--- src/rtl/fb_rect_painter_pkg.sv ---
// Shared constants, state encoding and command payload for the rectangle painter.
package fb_rect_painter_pkg;

   localparam int unsigned SCREEN_X = 265;
   localparam int unsigned SCREEN_Y = 265;
   localparam int unsigned AW       = 17;
   localparam int unsigned DW       = 3;
   localparam int unsigned CW       = 9;   // command coordinate width
   localparam int unsigned EW       = 10;  // clipped end-coordinate width (x+w never overflows)

   localparam logic [DW-1:0] COLOR_RED   = 3'b100;
   localparam logic [DW-1:0] COLOR_GREEN = 3'b010;
   localparam logic [DW-1:0] COLOR_BLUE  = 3'b001;
   localparam logic [DW-1:0] COLOR_BLACK = 3'b000;

   typedef enum logic [1:0] {
      ST_IDLE = 2'd0,
      ST_CLIP = 2'd1,
      ST_DRAW = 2'd2,
      ST_DONE = 2'd3
   } state_t;

   typedef struct packed {
      logic [CW-1:0] x;
      logic [CW-1:0] y;
      logic [CW-1:0] w;
      logic [CW-1:0] h;
      logic [DW-1:0] color;
   } rect_cmd_t;

   // Exclusive end coordinate of a span, clipped to the screen edge.
   function automatic logic [EW-1:0] clip_end(input logic [CW-1:0] org,
                                              input logic [CW-1:0] len,
                                              input logic [EW-1:0] lim);
      logic [EW-1:0] sum;
      sum = EW'(org) + EW'(len);
      return (sum > lim) ? lim : sum;
   endfunction

endpackage

--- src/rtl/fb_rect_painter.sv ---
// Rectangle-fill write engine: accepts one command, clips it, emits one RAM write per clock.
module fb_rect_painter
   import fb_rect_painter_pkg::*;
(
   input  logic          clk,
   input  logic          rst,
   input  logic [CW-1:0] cmd_x,
   input  logic [CW-1:0] cmd_y,
   input  logic [CW-1:0] cmd_w,
   input  logic [CW-1:0] cmd_h,
   input  logic [DW-1:0] cmd_color,
   input  logic          cmd_valid,
   output logic          cmd_ready,
   output logic [AW-1:0] mem_px_addr,
   output logic [DW-1:0] mem_px_data,
   output logic          px_wr,
   output logic          busy,
   output logic          done
);

   state_t        r_state,    w_state_nx;
   rect_cmd_t     r_cmd,      w_cmd_nx;
   logic [EW-1:0] r_x_end,    w_x_end_nx;
   logic [EW-1:0] r_y_end,    w_y_end_nx;
   logic [CW-1:0] r_cx,       w_cx_nx;
   logic [CW-1:0] r_cy,       w_cy_nx;
   logic [AW-1:0] r_row_base, w_row_base_nx;
   logic          r_ready,    w_ready_nx;
   logic          r_busy,     w_busy_nx;
   logic          r_done,     w_done_nx;
   logic          r_px_wr,    w_px_wr_nx;
   logic [AW-1:0] r_addr,     w_addr_nx;
   logic [DW-1:0] r_data,     w_data_nx;

   logic [EW-1:0] w_x_end;
   logic [EW-1:0] w_y_end;
   logic [AW-1:0] w_row0;
   logic [EW-1:0] w_cx_inc;
   logic          w_last_col;
   logic          w_last_row;
   logic [AW-1:0] w_row_next;
   logic          w_empty;

   // Clip bounds and first-row base; the multiply feeds registers only in CLIP.
   assign w_x_end    = clip_end(r_cmd.x, r_cmd.w, EW'(SCREEN_X));
   assign w_y_end    = clip_end(r_cmd.y, r_cmd.h, EW'(SCREEN_Y));
   assign w_row0     = AW'(r_cmd.y) * AW'(SCREEN_X);
   assign w_empty    = (r_cmd.w == '0) || (r_cmd.h == '0) ||
                       (EW'(r_cmd.x) >= EW'(SCREEN_X)) || (EW'(r_cmd.y) >= EW'(SCREEN_Y));

   // Raster-walk helpers used while drawing (adders only).
   assign w_cx_inc   = EW'(r_cx) + EW'(1);
   assign w_last_col = !(w_cx_inc < r_x_end);
   assign w_last_row = ((EW'(r_cy) + EW'(1)) == r_y_end);
   assign w_row_next = r_row_base + AW'(SCREEN_X);

   // Next-state and next-output logic; outputs are registered from these values.
   always_comb begin
      w_state_nx    = r_state;
      w_cmd_nx      = r_cmd;
      w_x_end_nx    = r_x_end;
      w_y_end_nx    = r_y_end;
      w_cx_nx       = r_cx;
      w_cy_nx       = r_cy;
      w_row_base_nx = r_row_base;
      w_ready_nx    = r_ready;
      w_busy_nx     = r_busy;
      w_done_nx     = 1'b0;
      w_px_wr_nx    = 1'b0;
      w_addr_nx     = r_addr;
      w_data_nx     = r_data;

      case (r_state)
         ST_IDLE: begin
            if (cmd_valid) begin
               w_cmd_nx.x     = cmd_x;
               w_cmd_nx.y     = cmd_y;
               w_cmd_nx.w     = cmd_w;
               w_cmd_nx.h     = cmd_h;
               w_cmd_nx.color = cmd_color;
               w_state_nx     = ST_CLIP;
               w_ready_nx     = 1'b0;
               w_busy_nx      = 1'b1;
            end
         end
         ST_CLIP: begin
            w_x_end_nx    = w_x_end;
            w_y_end_nx    = w_y_end;
            w_row_base_nx = w_row0;
            if (w_empty) begin
               w_state_nx = ST_DONE;
               w_done_nx  = 1'b1;
            end else begin
               w_cx_nx    = r_cmd.x;
               w_cy_nx    = r_cmd.y;
               w_state_nx = ST_DRAW;
               w_px_wr_nx = 1'b1;
               w_addr_nx  = w_row0 + AW'(r_cmd.x);
               w_data_nx  = r_cmd.color;
            end
         end
         ST_DRAW: begin
            if (!w_last_col) begin
               w_cx_nx    = CW'(w_cx_inc);
               w_px_wr_nx = 1'b1;
               w_addr_nx  = r_row_base + AW'(w_cx_inc);
            end else if (w_last_row) begin
               w_state_nx = ST_DONE;
               w_done_nx  = 1'b1;
            end else begin
               w_cx_nx       = r_cmd.x;
               w_cy_nx       = r_cy + CW'(1);
               w_row_base_nx = w_row_next;
               w_px_wr_nx    = 1'b1;
               w_addr_nx     = w_row_next + AW'(r_cmd.x);
            end
         end
         ST_DONE: begin
            w_state_nx = ST_IDLE;
            w_ready_nx = 1'b1;
            w_busy_nx  = 1'b0;
         end
         default: begin
            w_state_nx = ST_IDLE;
            w_ready_nx = 1'b1;
            w_busy_nx  = 1'b0;
         end
      endcase
   end

   // State and output registers; reset kills any pending write immediately.
   always_ff @(posedge clk or negedge rst) begin
      if (!rst) begin
         r_state    <= ST_IDLE;
         r_cmd      <= '0;
         r_x_end    <= '0;
         r_y_end    <= '0;
         r_cx       <= '0;
         r_cy       <= '0;
         r_row_base <= '0;
         r_ready    <= 1'b1;
         r_busy     <= 1'b0;
         r_done     <= 1'b0;
         r_px_wr    <= 1'b0;
         r_addr     <= '0;
         r_data     <= '0;
      end else begin
         r_state    <= w_state_nx;
         r_cmd      <= w_cmd_nx;
         r_x_end    <= w_x_end_nx;
         r_y_end    <= w_y_end_nx;
         r_cx       <= w_cx_nx;
         r_cy       <= w_cy_nx;
         r_row_base <= w_row_base_nx;
         r_ready    <= w_ready_nx;
         r_busy     <= w_busy_nx;
         r_done     <= w_done_nx;
         r_px_wr    <= w_px_wr_nx;
         r_addr     <= w_addr_nx;
         r_data     <= w_data_nx;
      end
   end

   assign cmd_ready   = r_ready;
   assign busy        = r_busy;
   assign done        = r_done;
   assign px_wr       = r_px_wr;
   assign mem_px_addr = r_addr;
   assign mem_px_data = r_data;

endmodule
--- config.mk ---
export PLATFORM = asap7
export DESIGN_NAME = fb_rect_painter
export DESIGN_NICKNAME = d
export VERILOG_FILES = /design/src/rtl/fb_rect_painter_pkg.sv /design/src/rtl/fb_rect_painter.sv
export SDC_FILE = /design/constraint.sdc
export NUM_CORES = 1
export LEC_CHECK = 0
export BUFFER_PORTS_ARGS = -buffer_cell BUFx2_ASAP7_75t_R
export CELL_PAD_IN_SITES_DETAIL_PLACEMENT = 0
export CELL_PAD_IN_SITES_GLOBAL_PLACEMENT = 1
export CORE_MARGIN = 2
export CORE_UTILIZATION = 46
export CORNER = TC
export CTS_CLUSTER_SIZE = 24
export DETAILED_ROUTE_END_ITERATION = 12
export GPL_TIMING_DRIVEN = 0
export PLACE_DENSITY = 0.77
export SLEW_MARGIN = 30
export SYNTH_ARGS = -nofsm -noshare
export SYNTH_HDL_FRONTEND = slang
export SYNTH_SLANG_ARGS = --single-unit
--- constraint.sdc ---
# times in ps, capacitances in fF
create_clock -name clk -period 630 [get_ports clk]
set_input_delay 126 -clock clk [delete_from_list [all_inputs] [get_ports clk]]
set_output_delay 126 -clock clk [all_outputs]
set_load 0.5 [all_outputs]
# Word-level counts from Yosys, hierarchy flattened
# Index checks and enable logic that the tools add are counted.
# W data, S select, Z words.
[totals]
ff_bits = 120
latchBits = 0
mem_bits_rw = 0
romBits = 0
input_bits = 42
output_inout_bits = 24
wordCells = 92
mem_count = 0
[classes]
addsub = 9
n_mul = 1
div = 0
magnitude_cmp = 5
n_eq_ne = 10
shifts = 0
muxes = 34
bitwise_logic = 1
n_reduce_logical = 15
[op_table]
columns = ["op", "n"]
rows = [
  ["$mux W17", 5],
  ["$pmux W17 S2", 2],
  ["$mux W9", 6],
  ["$pmux W9 S2", 2],
  ["$add A17 B9 Y17", 2],
  ["$add A9 B1 Y10 const B", 2],
  ["$add A9 B9 Y10", 2],
  ["$gt A10 B9 Y1 const B", 2],
  ["$mux W10", 2],
  ["$ge A9 B9 Y1 const B", 2],
  ["$logic_not A9 Y1", 2],
  ["$add A17 B10 Y17", 1],
  ["$add A17 B9 Y17 const B", 1],
  ["$mul A9 B9 Y17 const B", 1],
  ["$eq A10 B10 Y1", 1],
  ["$lt A10 B10 Y1", 1],
  ["$ne A2 B2 Y1 const B", 5],
  ["$add A9 B1 Y9 const B", 1],
  ["$mux W1", 9],
  ["$reduce_and A3 Y1", 3],
  ["$pmux W1 S2", 4],
  ["$pmux W2 S4", 1],
  ["$mux W2", 3],
  ["$reduce_and A2 Y1", 3],
  ["8 further kinds", 12],
]

# Logic depth before layout (Yosys ltp)
# Gate-level depths: netlist of run 1.
[logic_depth]
word_depth = 6
depth_mapped = 16
ltp_nobuf = 15

# Worst setup path after synthesis of run 1
# No wires, ideal clock.
[synth_path]
path_kind = "flip-flop to flip-flop"
startpoint = "register r_cmd[21] (netlist name)"
endpoint = "register r_addr[16] (netlist: mem_px_addr[16])"
setup_ps = 8.5
arrival_ps = 667.6
required_time_ps = 621.5
path_slack_ps = -46.1
stages_incl_launch_ff = 16
cell_sequence = "DFFASRHQNx1 > BUFx2 > INVx1 > FAx1 > OR3x1 > XNOR2x2 > OA31x2 > MAJx2 > MAJx2 > AO21x1 > MAJx2 > FAx1 > AND4x1 > MAJx2 > OR4x1 > OA211x2"
[synth_via]
elab_chain_cells = 4
[synth_lines]
columns = ["item", "line_no", "text"]
rows = [
  ["start, declared", "fb_rect_painter.sv:22", "rect_cmd_t r_cmd, w_cmd_nx;"],
  ["start signal, assigned", "fb_rect_painter.sv:149", "r_cmd <= w_cmd_nx;"],
  ["$mul A9 B9 Y17 / $ge A9 B9 Y1 (equally long branches)", "fb_rect_painter.sv:47, fb_rect_painter.sv:49", ""],
  ["$add A17 B9 Y17 / $logic_or A1 B1 Y1 (equally long branches)", "fb_rect_painter.sv:98, fb_rect_painter.sv:49", ""],
  ["$mux W17 / $ne A2 B2 Y1 (equally long branches)", "--", ""],
  ["$pmux W17 S2 / $reduce_and A3 Y1 (equally long branches)", "--", ""],
  ["end signal, assigned", "fb_rect_painter.sv:159", "r_addr <= w_addr_nx;"],
  ["end, declared", "fb_rect_painter.sv:32", "logic [AW-1:0] r_addr, w_addr_nx;"],
]
# Several ways; a longest one is shown, not always the timed one. The select of a mux whose other input is x is not followed.
# A chain may end at the register's enable or synchronous reset.

# Worst setup path after layout of run 1
[layout_path]
startpoint = "register r_cmd[29] (netlist name)"
endpoint = "register r_addr[15] (netlist: mem_px_addr[15])"
# Same word-level chain as after synthesis.

==> results of run 1 <==
-- metrics by stage --
step,TNS (ps),cell area [um^2],util [%],std cells
after floorplan,-4.55,152,-,1196
after global placement,-194,161,51.4,1391
after detailed placement,-196,162,51.7,1393
after CTS,0,168,53.6,1432
after global routing,-7.85,168,53.7,1435
final,0,168,53.7,1435
-- layout make-up --
type                       instances  area (um^2)  share of cell area (%)
inverter                         109         4.91                    2.93
buffer                            73         5.83                    3.47
clock buffer                      20         3.92                    2.34
clock inverter                    12         1.34                   0.799
tap                              130         3.79                    2.26
multi-input combinational        778         91.6                    54.6
timing repair buffer              77         6.53                    3.89
tie                              118         5.16                    3.08
sequential                       118         44.7                    26.7
-- sequential cells by signal, summed over array words and instances (netlist names), 3 cells and up --
name,cells
r_row_base,17
mem_px_addr,17
r_cy,9
mem_px_data,3
r_x_end,9
r_cmd,39
r_cx,9
r_y_end,9
-- what timing repair did --
item | CTS | global route
setup endpoints to repair | 5 | 6
hold buffers | 0 | 0
resized for setup | 0 | 2
pin swaps | 2 | 2
setup buffers | 7 | 3
-- layout by cell type, fill, tap and decap left out, drive strengths merged --
master / netlist / routed
AND2: 28 / 28
AND3: 29 / 29
AND4: 9 / 9
AND5: 3 / 3
AO21: 109 / 109
AO211: 3 / 3
AO22: 9 / 9
AO221: 10 / 10
AO31: 4 / 4
AO32: 8 / 8
AOI21: 23 / 23
AOI211: 7 / 7
AOI22: 16 / 16
AOI221: 1 / 1
BUF: 73 / 170
CKINVDC: 0 / 1
DFFASRHQN: 118 / 118
FA: 21 / 21
INV: 109 / 120
MAJ: 37 / 37
NAND2: 34 / 34
NAND3: 2 / 2
NOR2: 64 / 64
NOR3: 3 / 3
OA21: 60 / 60
OA211: 31 / 31
OA22: 8 / 8
OA222: 5 / 5
OA31: 5 / 5
OA33: 2 / 2
OAI21: 19 / 19
OAI22: 15 / 15
OR2: 31 / 31
OR3: 45 / 45
OR4: 12 / 12
OR5: 2 / 2
TIEHI: 1 / 118
XNOR2: 102 / 102
XOR2: 21 / 21
-- critical path: cells and delay by family (launching register included) --
kind	cells	cell delay, ps
adders and majority gates	5	214
AOI/OAI and AO/OA	5	129
buffers and inverters	3	98
and+or+nand+nor	2	63
DFF	1	55
xor gates and xnor gates	1	36
-- worst paths after layout --
check	startpoint	to	slack [ps]	depth (start not counted)
setup / recovery	r_cmd[29]	mem_px_addr[15]	12	16
hold / removal	rst	px_wr	44	1
setup reg to reg	r_cmd[29]	mem_px_addr[15]	12	16
hold reg to reg	r_cy[8]	r_cy[8]	57	1
max in group asynchronous	rst	cmd_ready	457	2
min in group clk	r_cy[8]	r_cy[8]	57	1
-- routing by layer --
metal  routed length (um)  global-route usage [%]  vias to the layer above
M3                   1880                    19.3                      587
M1                      -                       -                     3992
M7                      0                       0                        -
M6                      0                       0                        0
M4                    311                    2.37                       72
M5                     73                    1.73                        0
M2                   1410                    20.8                     6267
-- cells by family after synthesis --
kind of cell | share of synthesized area [%]
AO/OA/AOI/OAI | 26.4
XOR/XNOR | 13.5
adder cells (fa/ha/maj) | 6.22
buffers and inverters | 7.19
flip-flops | 30.4
other | 0.0298
AND/OR/NAND/NOR | 16.3
==> results.md, run 1 <==
- GR Overflow Total: 0
- Worst Max-Slew Pin Slew: ~99 ps
- Wire per inst: 2.56 um
- Status: finished clean
- Final setup margin: roughly 12 ps
- Largest area contributor in the netlist: DFFASRHQNx1
- Seq/Total Area, Yosys: ~30%
- Clk buf depth: 2
- Layout cell share with drive strength beyond 1: about 40%
- Via/cell ratio: roughly 7.6
- GR Util All Layers: a little under a tenth
- H-tree Lvls: 4
- Flops & latches, synth: 118
- Residual DRC: 0
- Startpoint types: flop
- Period utilisation layout: a little over nine tenths
- First-pass GRT wire length: about 5500 um
- I/O Pins: 66
- Top cells by count, synth: DFFASRHQNx1, AO21x1, INVx1
- Post-route ant nets: 0
- Avg Inst Size Synth: 0.136 um^2
- Gpl congestion: ~0.58
- Clock latency on the worst-skew pair: 86 ps
- Die Width: 21.9 um
- Syn Std Cell Area: 147 um^2
- Fillers: between 1500 and 2000
- Slew Viols, Final: 0
- Die height: approximately 22 um
- IO Port Bufs: 65
- Top_reg_cell synth: DFFASRHQNx1
- CP Data Arrival Time: 684 ps
- Crit Path Max Fanout: 10
- CTS tree: built
- CP max-delay cell: FAx1
- Clock sinks: around 120
- Detailed Place HPWL: ~2800 um
- TritonCTS buffer count: 17
- Synth unique cells: slightly below 50
- Yosys warning count: 1
- Area contributors post-synth: DFFASRHQNx1, XNOR2x2, AO21x1
- Core Region: between 300 and 400 um^2
- Hold_ws: 44.1 ps
- Largest net degree at the start of global routing: 48
- Via count: 10918
- Post-synth ARST share: 100%
- Slew headroom: between 60 and 70%
- Layout area overhead: 14.2%
- Worst path required time: ~700 ps
- Hold Path Class: in -> async
- Nets@finish: roughly 1400
- CTS Root Cell: BUFx4
- Starting Density: about 47%
- DP Worst Slack: -69.6 ps
- Yosys top cell area share: 30.4%
- WL final: 3680 um
- CP Cell Sequence: BUFx2, INVx2, FAx1, BUFx3, OR3x1, AO21x1, OA31x2, MAJx2, MAJx2, AO21x1, MAJx2, FAx1, AND4x1, XOR2x2, OA222x2, AO21x2
- Die area: 478 um^2
- Count of final setup violators: 0
- Cells after Synth: between 1000 and 1500
- Fmax achieved: around 1.6 GHz
- Hold Violations, Final: 0
- Vias in the first global route: around 9500
- Fin crit period: ~620 ps
- Drt pass-1 iters: 4
- Total of max-cap violations: 0
- Row count: 65
- Clock-pin slew on the worst setup and hold paths: 16 ps
- Setup CP Type: reg -> reg
- Cell mode on critical path: MAJx2
- Ant. Diodes: 0
- Clock skew: about 6.2 ps
- CP peak stage delay: just under 70 ps
- Most common cell in the synthesized netlist: DFFASRHQNx1
- Critical Path Sink Type: flop
- DRT iter0 DRCs: 187
Power of run 1 is not shown: default switching activity piles up to over one toggle a cycle in this logic, so the estimate is an artifact.
==> inputs of run 2 (changes only) <==
--- a/config.mk
+++ b/config.mk
@@ -5,16 +5,16 @@
 export SDC_FILE = /design/constraint.sdc
 export NUM_CORES = 1
 export LEC_CHECK = 0
-export BUFFER_PORTS_ARGS = -buffer_cell BUFx2_ASAP7_75t_R
 export CELL_PAD_IN_SITES_DETAIL_PLACEMENT = 0
 export CELL_PAD_IN_SITES_GLOBAL_PLACEMENT = 1
 export CORE_MARGIN = 2
-export CORE_UTILIZATION = 46
+export CORE_UTILIZATION = 47
 export CORNER = TC
 export CTS_CLUSTER_SIZE = 24
 export DETAILED_ROUTE_END_ITERATION = 12
+export DONT_BUFFER_PORTS = 1
 export GPL_TIMING_DRIVEN = 0
-export PLACE_DENSITY = 0.77
+export PLACE_DENSITY = 0.76
 export SLEW_MARGIN = 30
 export SYNTH_ARGS = -nofsm -noshare
 export SYNTH_HDL_FRONTEND = slang
==> constraint.sdc (replaced) <==
# times in ps, capacitances in fF
create_clock -name clk -period 630 [get_ports clk]
set_input_delay 126 -clock clk [delete_from_list [all_inputs] [get_ports clk]]
set_output_delay 126 -clock clk [all_outputs]
set_load 1 [all_outputs]
==> run 2 against run 1 <==
Register-to-register slack improved by 2 ps; worst hold slack got worse by 29 ps; worst setup slack improved by 2.4 ps; utilization decreased by 0.49 points; sequential share of layout area increased by 1.0 points; critical path depth decreased by 2; first-iteration DRC count increased by 27%.
==> results.md, run 2 (same netlist as run 1, synthesis figures left out) <==
- M2 WL: 1400 um (-0.85%)
- Slew headroom: 54.3% (-15 points)
- Cell mode on critical path: AO221x1
- IO Port Bufs: 0 (-100%)
- Post-route ant nets: 0 (unchanged)
- TritonCTS buffer count: 17 (unchanged)
- FF-to-FF setup slack: 15 ps (+2 ps)
- Hold Violations, Final: 0 (unchanged)
- Worst Max-Slew Pin Slew: 146 ps (+47.1 ps)
- Clock-pin slew on the worst setup and hold paths: 17 ps (about the same)
- Ant. Diodes: 0 (unchanged)
- Placed insts: 1324 (-5.0%)
- Period utilisation layout: 97.6% (-0.38 points)
- Clock skew: 6.20 ps (+0.00620 ps)
- Count of final setup violators: 0 (unchanged)
- Via/cell ratio: 7.78 (+2.2%)
- Final non-filler cell total: 1362 (-5.1%)
- Total of max-cap violations: 0 (unchanged)
- CP max-delay cell: DFFASRHQNx1
- Wire length on M4: 337 um (+8.4%)
- Clock latency on the worst-skew pair: 86 ps (about the same)
- Via count: 10593 (-3.0%)
- Crit Path Max Fanout: 10 (unchanged)
- Status: finished clean
- Worst path required time: 695 ps (-2 ps)
- H-tree Lvls: 4 (unchanged)
- CP Data Arrival Time: 680 ps (-4 ps)
- Startpoint types: flop
- Wire per inst: 2.70 um (+5.4%)
- R2r startpoint: r_cx[0]
- Fin crit period: 615 ps (-2.38 ps)
- Worst Path Buf+Inv: 4 (+1)
- Largest Register: r_cmd
- Most frequent cells in the layout: DFFASRHQNx1, TIEHIx1, AO21x1, INVx1, XNOR2x2
- Die height: 21.7 um (-0.87%)
- Die Width: 21.7 um (-0.87%)
- Setup CP Type: reg -> reg
- CTS Root Cell: BUFx4
- Vias in the first global route: 9290 (-2.0%)
- Starting Density: 48.3% (+1.3 points)
- Residual DRC: 0 (unchanged)
- Layout area overhead: 10.1%
- Critical Path Sink Type: flop
- WL final: 3680 um (about the same)
- Max reg flops: 39 (unchanged)
- Drt pass-1 iters: 4 (unchanged)
- Clock sinks: 118 (unchanged)
- Cell family with most CP delay: compound AO/OA/AOI/OAI gates
- Wire length on M3: 1870 um (-0.53%)
- Layout cell share with drive strength beyond 1: 36.7% (-3.4 points)
- R2R depth: 14 (-2)
- GR Overflow Total: 0 (unchanged)
- Reg-to-Reg End: mem_px_addr[8]
- Post-CTS Hold Fix Bufs: 0 (unchanged)
- I/O Pins: 66 (unchanged)
- Fmax achieved: 1.63 GHz (+0.39%)
- Hold Path Class: in -> async
- Largest net degree at the start of global routing: 119 (+150%)
- Die area: 470 um^2 (-1.7%)
- Setup_tns: 0 ps (unchanged)
- Core Region: 304 um^2 (-2.7%)
- Detailed Place HPWL: 2770 um (-1.1%)
- Clk buf depth: 2 (unchanged)
- First-pass GRT wire length: 5440 um (-0.87%)
- GR Util All Layers: 9.20% (+0.068 points)
- Slew Viols, Final: 0 (unchanged)
- Gpl congestion: 0.576 (-1.0%)
- Row count: 64 (-1.5%)
- CP Cell Sequence: BUFx4f, OR4x1, OR3x2, INVx5, FAx1, AO221x1, AO221x1, OAI21x1, AO21x2, AND2x2, INVx2, BUFx2, OA211x2, AOI21x1
- CTS tree: built
- CP peak stage delay: 63 ps (-5 ps)
- Nets@finish: 1284 (-5.2%)
- Multi-input gate area: 91.6 um^2 (unchanged)
- Register area: 44.7 um^2 (unchanged)
- Fillers: 1674 (-5.7%)
- DRT iter0 DRCs: 238 (+27%)
run 2: changes by cell type in the layout (fill, tap and decap cells not counted):
cell          change
BUFx4f            -1
BUFx2            -64
BUFx5             -1
BUFx24            -2
INVx6             +5
BUFx3             -3
INVx3             +3
CKINVDCx6p67      +1
INVx4             -3
BUFx10            -1
INVx5             -3
BUFx8             -2
run 2: timing repair:
item,CTS,global route
gates resized for setup,0,1
setup endpoints to repair,5,6
pin swaps,2,0
setup buffers,5,1
run 2: per-stage QoR:
stage          util (%)  hold slack (ps)  setup WS, ps  area [um^2]
2_1_floorplan         -             55.3         -3.93          152
3_3_place_gp       51.3             56.6         -68.2          156
3_5_place_dp       51.3             57.4         -70.2          156
4_1_cts            53.1             15.3          3.21          162
5_1_grt            53.2             11.0        -0.607          162
6_report           53.2             15.6          14.9          162
run 2: routing by layer:
| metal | track usage, % | share of wire [%] | vias up |
|---|---|---|---|
| M7 | 0 | 0 | - |
| M6 | 0 | 0 | 0 |
| M5 | 1.67 | 1.9 | 2 |
| M4 | 2.81 | 9.2 | 58 |
| M3 | 19.4 | 51 | 589 |
| M2 | 20.6 | 38 | 6095 |
| M1 | - | - | 3849 |
run 2: worst max-delay path by stage:
stage                          from  slack, ps               to  depth (start not counted)
after CTS                 r_cmd[29]          3  mem_px_addr[15]                         16
after floorplan           r_cmd[21]         -4  mem_px_addr[15]                         15
after global routing      r_cmd[29]       -0.6  mem_px_addr[15]                         16
after global placement    r_cmd[21]        -68  mem_px_addr[15]                         15
after detailed placement  r_cmd[21]        -70  mem_px_addr[15]                         15
final                       r_cx[0]         15   mem_px_addr[8]                         14
run 2: area by class of cell:
cell class	count	area share, %
sequential	118	27.7
inverter	109	3.04
multi-input combinational	778	56.6
clock buffer	17	2.08
clock inverter	15	1.19
timing repair buffer	6	0.324
tie	118	3.19
tap	128	2.31
buffer	73	3.59
Power of run 2 is left out for the same reason.
==> inputs of run 3 (changes only) <==
--- a/config.mk
+++ b/config.mk
@@ -14,7 +14,7 @@
 export DETAILED_ROUTE_END_ITERATION = 12
 export DONT_BUFFER_PORTS = 1
 export GPL_TIMING_DRIVEN = 0
-export PLACE_DENSITY = 0.76
+export PLACE_DENSITY_LB_ADDON = 0.05
 export SLEW_MARGIN = 30
 export SYNTH_ARGS = -nofsm -noshare
 export SYNTH_HDL_FRONTEND = slang
==> run 3 against run 2 <==
Worst setup slack worse by 4.8 ps; design area grew 0.54%; clock skew up 3.4 ps; register-to-register slack worse by 5 ps; routed wire length increased by 4.0%; first-iteration DRC count increased by 19%; clock-buffer cell count increased by 1; maximum frequency down 0.78%; utilization up 0.29 points; worst hold slack got worse by 0.81 ps; sequential share of layout area decreased by 0.15 points; critical path type unchanged.
==> results.md, run 3 (same netlist as run 1, synthesis figures left out) <==
- Ant. Diodes: 0 (unchanged)
- Clock latency on the worst-skew pair: 90 ps (+4 ps)
- Hold Violations, Final: 0 (unchanged)
- R2r startpoint: r_cmd[27]
- Clk buf depth: 2 (unchanged)
- IO Port Bufs: 0 (unchanged)
- Post-route ant nets: 0 (unchanged)
- DP Worst Slack: -75.2 ps (-5.04 ps)
- H-tree Lvls: 4 (unchanged)
- Die area: 470 um^2 (unchanged)
- Count of final setup violators: 0 (unchanged)
- CTS Root Cell: BUFx4
- Layout area overhead: 10.7%
- Core Region: 304 um^2 (unchanged)
- Reg-to-Reg End: mem_px_addr[15]
- Via count: 10769 (+1.7%)
- Clock sinks: 118 (unchanged)
- CTS tree: built
- Status: finished clean
- Via/cell ratio: 7.88 (+1.4%)
- Wire per inst: 2.80 um (+3.7%)
- GR Overflow Total: 0 (unchanged)
- DRT iter0 DRCs: 284 (+19%)
- Starting Density: 48.3% (unchanged)
- TritonCTS buffer count: 17 (unchanged)
- Vias in the first global route: 9377 (+0.94%)
- Hold Path Class: in -> async
- Final non-filler cell total: 1366 (+0.29%)
- Die height: 21.7 um (unchanged)
- Critical Path Sink Type: flop
- RSZ-0062 raised after global routing: yes
- Fmax achieved: 1.61 GHz (-0.78%)
- WL final: 3830 um (+4.0%)
- Period utilisation layout: 98.4% (+0.76 points)
- Slew headroom: 3.57% (-51 points)
- GR Util All Layers: 9.55% (+0.35 points)
- Setup CP Type: reg -> reg
- Residual DRC: 0 (unchanged)
- Detailed Place HPWL: 2870 um (+3.9%)
- Largest net degree at the start of global routing: 119 (unchanged)
- Most frequent cells in the layout: DFFASRHQNx1, TIEHIx1, AO21x1, INVx1, XNOR2x2
- CP Data Arrival Time: 685 ps (+6 ps)
- Row count: 64 (unchanged)
- Total of max-cap violations: 0 (unchanged)
- Slew Viols, Final: 0 (unchanged)
- Crit path from: r_cmd[27]
- Final setup margin: 10.1 ps (-4.81 ps)
- Crit Path Max Fanout: 10 (unchanged)
- Clock skew: 9.65 ps (+3.45 ps)
- Drt pass-1 iters: 4 (unchanged)
- I/O Pins: 66 (unchanged)
- Gpl congestion: 0.591 (+2.7%)
- Largest Register: r_cmd
- Placed insts: 1324 (unchanged)
- Worst Max-Slew Pin Slew: 309 ps (+162 ps)
- Startpoint types: flop
- Fin crit period: 620 ps (+4.81 ps)
- Layout cell share with drive strength beyond 1: 36.9% (+0.20 points)
- Max reg flops: 39 (unchanged)
- Nets@finish: 1288 (+0.31%)
- Clock-pin slew on the worst setup and hold paths: 18 ps (about the same)
- Worst path required time: 695 ps (about the same)
- R2R depth: 17 (+3)
- Die Width: 21.7 um (unchanged)
- First-pass GRT wire length: 5610 um (+3.1%)
- FF-to-FF setup slack: 10 ps (-5 ps)
- Fillers: 1756 (+4.9%)
run 3: changes by cell type in the layout (fill, tap and decap cells not counted), moves of 2 or more:
cell          previous run  this run
CKINVDCx5p33             1         4
INVx3                    4         2
INVx5                    1         6
BUFx3                   15        20
INVx6                    6         1
run 3: area by class of cell:
cell class                      count  area [um^2]  area share (%)
Buffer                             73         5.82            3.58
Clock buffer                       18         3.57            2.20
Clock inverter                     14         2.23            1.37
Inverter                          109         4.91            3.02
Multi-Input combinational cell    778         91.6            56.3
Sequential cell                   118         44.7            27.5
Tap cell                          128         3.73            2.29
Tie cell                          118         5.16            3.17
Timing Repair Buffer               10        0.875           0.538
run 3: stage by stage:
step	setup TNS, ps	utilization, %	area, um^2	hold slack, ps
3_3_place_gp	-218	51.3	156	57.6
3_5_place_dp	-225	51.3	156	58.1
6_report	0	53.5	163	14.7
5_1_grt	-3.83	53.5	163	9.45
4_1_cts	0	53.4	163	13.0
2_1_floorplan	-4.55	-	152	55.3
run 3: worst max-delay path by stage:
| stage | end | slack, ps | depth (start not counted) |
|---|---|---|---|
| after floorplan | mem_px_addr[15] | -4 | 15 |
| after global placement | mem_px_addr[15] | -74 | 15 |
| after detailed placement | mem_px_addr[15] | -75 | 15 |
| after CTS | r_cx[2] | 11 | 14 |
| after global routing | mem_px_addr[15] | -4 | 16 |
| final | mem_px_addr[15] | 10 | 17 |
run 3: worst max-delay path: stages, from the launching register on:
cell,delay (ps)
DFFASRHQNx1,75
BUFx3,39
OR2x2,28
BUFx2,23
FAx1,53
BUFx3,29
BUFx3,20
INVx1,14
OA33x2,27
AND3x1,30
XNOR2x2,43
AO31x2,23
AO31x2,26
AOI211x1,37
AND4x1,43
XOR2x2,25
OA222x2,35
AO21x2,22
run 3: metal layers:
metal / vias up / global-route usage (%) / wire [um]
M1: 3856 / - / -
M2: 6243 / 22.0 / 1500
M3: 596 / 19.7 / 1910
M4: 72 / 2.25 / 314
M5: 2 / 2.29 / 98
M6: 0 / 0 / 0
M7: - / 0 / 0
run 3: what timing repair did:
item,in CTS,in global routing
endpoints found under the setup margin,5,6
hold buffers,0,0
pin swaps,2,3
setup buffers,9,1
resized for setup,0,2
Power of run 3 is left out for the same reason.
